$ cat src/rtl/goldschmidt_divsqrt.sv
// goldschmidt_divsqrt
//   Goldschmidt divide / square-root engine with its own iteration
//   sequencer. Fixed-point format: LEADS integer bits, WIDTH fraction bits.
//   One SIZE x SIZE multiplier is time-shared, one product per cycle.
//
// Ports
//   clk, reset      clock; asynchronous active-high reset
//   in_valid/ready  operand handshake (op, n0, d0 captured on accept)
//   op              0 = n0/d0, 1 = sqrt(n0)
//   n0, d0          operands normalised to [1,2)
//   out_valid/ready result handshake
//   result          quotient or root, same format as the operands
//   r_sign          1 when the result overshoots (q*d0 > n0 or q*q > n0)
//   dbg_state_o     current sequencer state
//
// Handshakes: a transfer happens on a rising edge where valid & ready are
// both 1. in_ready is 1 only in IDLE; out_valid is 1 only in DONE and, with
// result/r_sign, stays stable until out_ready is seen. Neither side's ready
// depends combinationally on the other side's valid.
module goldschmidt_divsqrt #(
    parameter int LEADS = 2,
    parameter int WIDTH = 28,
    parameter int ITER  = 4,
    parameter logic [LEADS+WIDTH-1:0] K0_DIV = (LEADS+WIDTH)'(3) << (WIDTH - 2),
    // 28-bit pattern read as 0.110110101... (27 fraction bits), ~0.85355
    parameter logic [LEADS+WIDTH-1:0] K0_SQRT =
        (LEADS+WIDTH)'(((LEADS+WIDTH+28)'(28'b0110110101000001001111001101) << WIDTH) >> 27)
) (
    input  logic                   clk,
    input  logic                   reset,
    input  logic                   in_valid,
    output logic                   in_ready,
    input  logic                   op,
    input  logic [LEADS+WIDTH-1:0] n0,
    input  logic [LEADS+WIDTH-1:0] d0,
    output logic                   out_valid,
    input  logic                   out_ready,
    output logic [LEADS+WIDTH-1:0] result,
    output logic                   r_sign,
    output logic [2:0]             dbg_state_o
);
    localparam int SIZE = LEADS + WIDTH;
    localparam int PW   = 2 * SIZE;
    localparam logic [SIZE-1:0] TWO       = SIZE'(2) << WIDTH;
    localparam logic [SIZE-1:0] THREE     = SIZE'(3) << WIDTH;
    localparam logic [3:0]      ITER_LAST = 4'(ITER - 1);

    typedef enum logic [2:0] {
        S_IDLE = 3'd0,
        S_INIT = 3'd1,
        S_ITER = 3'd2,
        S_REM  = 3'd3,
        S_DONE = 3'd4
    } state_t;

    state_t          state_q, state_d;
    logic [1:0]      phase_q, phase_d;
    logic [3:0]      iter_q, iter_d;
    logic            op_q, op_d;
    logic [SIZE-1:0] n0_q, n0_d, d0_q, d0_d;
    logic [SIZE-1:0] n_q, n_d, dd_q, dd_d, k_q, k_d, t_q, t_d;
    logic [SIZE-1:0] result_q, result_d;
    logic            r_sign_q, r_sign_d;

    logic [SIZE-1:0] mul_a, mul_b, k0, prod_t, k_new;
    logic [PW-1:0]   prod, n0_scaled;
    logic [1:0]      last_phase;

    assign k0         = op_q ? K0_SQRT : K0_DIV;
    assign last_phase = op_q ? 2'd2 : 2'd1;
    assign prod       = PW'(mul_a) * PW'(mul_b);
    assign prod_t     = prod[WIDTH+SIZE-1:WIDTH];
    // Exact correction factor from the freshly truncated D
    assign k_new      = op_q ? ((THREE - prod_t) >> 1) : (TWO - prod_t);
    assign n0_scaled  = {{LEADS{1'b0}}, n0_q, {WIDTH{1'b0}}};

    // Multiplier operand selection
    always_comb begin
        mul_a = '0;
        mul_b = '0;
        case (state_q)
            S_INIT: begin
                case (phase_q)
                    2'd0: begin mul_a = k0; mul_b = n0_q; end
                    2'd1: begin
                        mul_a = k0;
                        mul_b = op_q ? K0_SQRT : d0_q;
                    end
                    default: begin mul_a = t_q; mul_b = n0_q; end
                endcase
            end
            S_ITER: begin
                case (phase_q)
                    2'd0: begin mul_a = n_q; mul_b = k_q; end
                    2'd1: begin
                        mul_a = op_q ? k_q : dd_q;
                        mul_b = k_q;
                    end
                    default: begin mul_a = dd_q; mul_b = t_q; end
                endcase
            end
            S_REM: begin
                mul_a = n_q;
                mul_b = op_q ? n_q : d0_q;
            end
            default: ;
        endcase
    end

    // Sequencer and datapath next state
    always_comb begin
        state_d  = state_q;
        phase_d  = phase_q;
        iter_d   = iter_q;
        op_d     = op_q;
        n0_d     = n0_q;
        d0_d     = d0_q;
        n_d      = n_q;
        dd_d     = dd_q;
        k_d      = k_q;
        t_d      = t_q;
        result_d = result_q;
        r_sign_d = r_sign_q;
        case (state_q)
            S_IDLE: begin
                if (in_valid) begin
                    op_d    = op;
                    n0_d    = n0;
                    d0_d    = d0;
                    phase_d = 2'd0;
                    iter_d  = 4'd0;
                    state_d = S_INIT;
                end
            end
            S_INIT, S_ITER: begin
                // Phase 0 always refines N; the last phase always produces
                // D and K; sqrt has an extra middle phase producing T.
                if (phase_q == 2'd0) begin
                    n_d = prod_t;
                end else if (phase_q == last_phase) begin
                    dd_d = prod_t;
                    k_d  = k_new;
                end else begin
                    t_d = prod_t;
                end
                if (phase_q == last_phase) begin
                    phase_d = 2'd0;
                    if (state_q == S_INIT) begin
                        state_d = S_ITER;
                    end else if (iter_q == ITER_LAST) begin
                        state_d = S_REM;
                    end else begin
                        iter_d = iter_q + 4'd1;
                    end
                end else begin
                    phase_d = phase_q + 2'd1;
                end
            end
            S_REM: begin
                result_d = n_q;
                r_sign_d = (prod > n0_scaled);
                state_d  = S_DONE;
            end
            S_DONE: begin
                if (out_ready) state_d = S_IDLE;
            end
            default: state_d = S_IDLE;
        endcase
    end

    always_ff @(posedge clk or posedge reset) begin
        if (reset) begin
            state_q  <= S_IDLE;
            phase_q  <= '0;
            iter_q   <= '0;
            op_q     <= 1'b0;
            n0_q     <= '0;
            d0_q     <= '0;
            n_q      <= '0;
            dd_q     <= '0;
            k_q      <= '0;
            t_q      <= '0;
            result_q <= '0;
            r_sign_q <= 1'b0;
        end else begin
            state_q  <= state_d;
            phase_q  <= phase_d;
            iter_q   <= iter_d;
            op_q     <= op_d;
            n0_q     <= n0_d;
            d0_q     <= d0_d;
            n_q      <= n_d;
            dd_q     <= dd_d;
            k_q      <= k_d;
            t_q      <= t_d;
            result_q <= result_d;
            r_sign_q <= r_sign_d;
        end
    end

    assign in_ready    = (state_q == S_IDLE);
    assign out_valid   = (state_q == S_DONE);
    assign result      = result_q;
    assign r_sign      = r_sign_q;
    assign dbg_state_o = state_q;
endmodule

$ cat config.mk
export PLATFORM = ihp-sg13g2
export DESIGN_NAME = goldschmidt_divsqrt
export DESIGN_NICKNAME = d
export VERILOG_FILES = /design/src/rtl/goldschmidt_divsqrt.sv
export SDC_FILE = /design/constraint.sdc
export NUM_CORES = 2
export LEC_CHECK = 0
export BUFFER_PORTS_ARGS = -buffer_cell sg13g2_buf_1
export CAP_MARGIN = 20
export CORE_UTILIZATION = 55
export DETAILED_ROUTE_END_ITERATION = 16
export GPL_TIMING_DRIVEN = 1
export PLACE_DENSITY = 0.7
export SKIP_LAST_GASP = 1
export SYNTH_ARGS = -nofsm -noshare
export SYNTH_HDL_FRONTEND = slang
export SYNTH_SLANG_ARGS = --single-unit
$ cat constraint.sdc
create_clock -name clk -period 9.8 [get_ports clk]
set_input_delay 0.49 -clock clk [delete_from_list [all_inputs] [get_ports clk]]
set_output_delay 0.49 -clock clk [all_outputs]
set_load 0.005 [all_outputs]
==> flow_summary.yaml <==
run_status:
  outcome: "completed"
worst_setup_path:
  critPathLaunchType: "register"
  rrSetupSlack_ns: 0.75
  rr_worst_depth: 44
  slowest_stage: "a221oi_1"
  arrival_ns: 9.15
  startpoint: "phase_q[0]$_DFFE_PP0P_"
  worstPathMaxFanout: 8
  cp.required_ns: 9.90
  critPathCapture: "r_sign$_DFFE_PP0P_"
  r2r-start: "phase_q[0]$_DFFE_PP0P_"
  slowest_delay_ns: 0.62
  critPathCaptureType: "register"
  r2r-end: "r_sign$_DFFE_PP0P_"
  path_class: "register to register"
cts:
  clockBufferDepth: 3
  cts_tree: "built"
  cts_buffers: 33
  clock-sinks: 221
  insertion_delay_ns: 0.26
  path_clk_slew_ns: 0.03
  cts_root_buffer: "buf_16"
  cts_max_level: 2
detailed_routing:
  via_per_inst: 7.35
  dr.pass1.iters: 5
  routed_wirelength_microns: 296000
  ant_nets: 0
  drcViolationCount: 0
  wl_per_cell_microns: 33.5
  vias: 64930
  drt_iter0_markers: 6650
timing:
  finalHoldViolCount: 0
  slew_headroom: 0.574
  fin_worst_skew_ns: 0.00966
  tightest_slew_ns: 1.07
  finalSetupTns_ns: 0
  clock.fmax_mhz: 110
  setup_ws_ns: 0.749
  fin_crit_sh: 0.924
  setup_viol_count_final: 0
  drv_slew: 0
  fin_crit_ns: 9.05
  drv_fanout: 0
  rsz0062_at_grt: "false"
yosys:
  ys_types: 41
  synth_top_area_frac: 0.160
  postSynthCellCount: 9530
  ys_seq_area_frac: 0.100
  yosys-top-cells-area: "xnor2_1 16%, dfrbpq_1 10%, nand2_1 8.2%"
  synth_warnings: 1
  netlist_area_sq_um: 108000
  ys_seq_elements: 221
  synth_nets: 9595
  synth_ff_type: "dfrbpq_1"
  synth.most_common_cell: "nand2_1"
  ys_top_cells_by_count: "1221 x nand2_1, 1197 x xnor2_1, 869 x buf_1"
  synth_top_cell_by_area: "xnor2_1"
  synth_area_per_cell_sq_um: 11.4
grt:
  grt_start_max_net_pins: 9
  grt_overflow: 0
  grt_pass1_wl_microns: 426000
  antenna_found_initial: 0
  grt_pass1_vias: 57932
  grt_usage: 0.159
min_path:
  hp-start: "dd_q[18]$_DFFE_PP0P_"
  hold_class: "register to register"
floorplan:
  fp-row-count: 117
  die_w_microns: 479
  die_area_sq_um: 229000
  tapCellCount: 0
  io_pins: 101
  die_y_microns: 479
  coreArea_sq_um: 196000
  start_util: 0.552
cells_and_area:
  diodes: 0
  drive_gt1_frac: 0.0183
  fin_nets: 8901
  final_area_sq_um: 101000
  synthToLayoutAreaGrowth_pct: -7.18
placed_design:
  hpwl_microns: 254000
  dp_worst_setup_slack_ns: 0.680
  portBuffers: 100
  placed_cell_area_sq_um: 98900
  gp_congestion: 0.640
run:
  drv_cap: 0
## sequential cells by signal, summed over array words and instances (netlist names)
signal and count:
k_q 30, d0_q 30, n0_q 30, n_q 30, r_sign 1, dbg_state_o 3
result 30, t_q 30, op_q 1, dd_q 30, iter_q 4, phase_q 2
## how the worst min path moves through the flow
stage / end / slack (ns) / cells after the start
floorplan: dd_q[10]$_DFFE_PP0P_ / 0.26 / 2
global placement: dd_q[21]$_DFFE_PP0P_ / 0.27 / 2
detailed placement: dd_q[0]$_DFFE_PP0P_ / 0.28 / 2
CTS: dd_q[21]$_DFFE_PP0P_ / 0.28 / 2
global route: dd_q[18]$_DFFE_PP0P_ / 0.29 / 2
finish: dd_q[18]$_DFFE_PP0P_ / 0.29 / 2
## stage by stage
| step | instances | utilization | hold WS, ns |
|---|---|---|---|
| final | 8835 | 0.513 | 0.286 |
| after global routing | 8835 | 0.513 | 0.295 |
| after CTS | 8824 | 0.512 | 0.283 |
| after detailed placement | 8790 | 0.504 | 0.276 |
| after global placement | 8790 | 0.504 | 0.273 |
| after floorplan | 9530 | - | 0.262 |
## cell usage in the layout, fill, tap and decap left out, types with 160 or more instances in the layout
cell type,instances
nand2b_1,160
a21o_1,320
nand3_1,209
a22oi_1,463
a21oi_1,733
xnor2_1,1197
buf_1,692
xor2_1,450
or2_1,230
and2_1,194
nor2_1,619
mux2_1,188
o21ai_1,795
dfrbpq_1,221
nand2_1,1221
## routing by layer
metal | global-route usage | wire [microns]
Metal4 | 0.0354 | 41000
Metal2 | 0.360 | 124000
Metal5 | 0.00745 | 5990
Metal3 | 0.246 | 125000
## worst max-delay path, delay by kind of cell, from the launching register on
family	cells	cell delay, ns
buf+inv	5	0.88
compound gates	17	3.48
flops	1	0.22
xor+xnor	9	1.71
simple gates	12	2.46
mux	1	0.16
## cell families after synthesis
family / share of synthesized area
flip-flops: 0.100
AND/OR/NAND/NOR: 0.270
AO/OA/AOI/OAI: 0.236
buffers and inverters: 0.142
multiplexers: 0.0318
XOR/XNOR: 0.221
## what timing repair did
item / 4_1_cts / 5_1_grt
resized for setup: 0 / 2
setup buffers: 0 / 11
endpoints found under the setup margin: 0 / 4
hold buffers: 0 / 0
## layout make-up
type	instances	area (sq um)
fill	11998	95600
timing repair buffer	712	5230
sequential	221	10800
inverter	152	838
multi-input combinational	7716	82100
clock buffer	34	1520
Power is left out: the tool's default activity adds up to more than one toggle a clock period on the data nets, which glitch-free logic cannot reach.
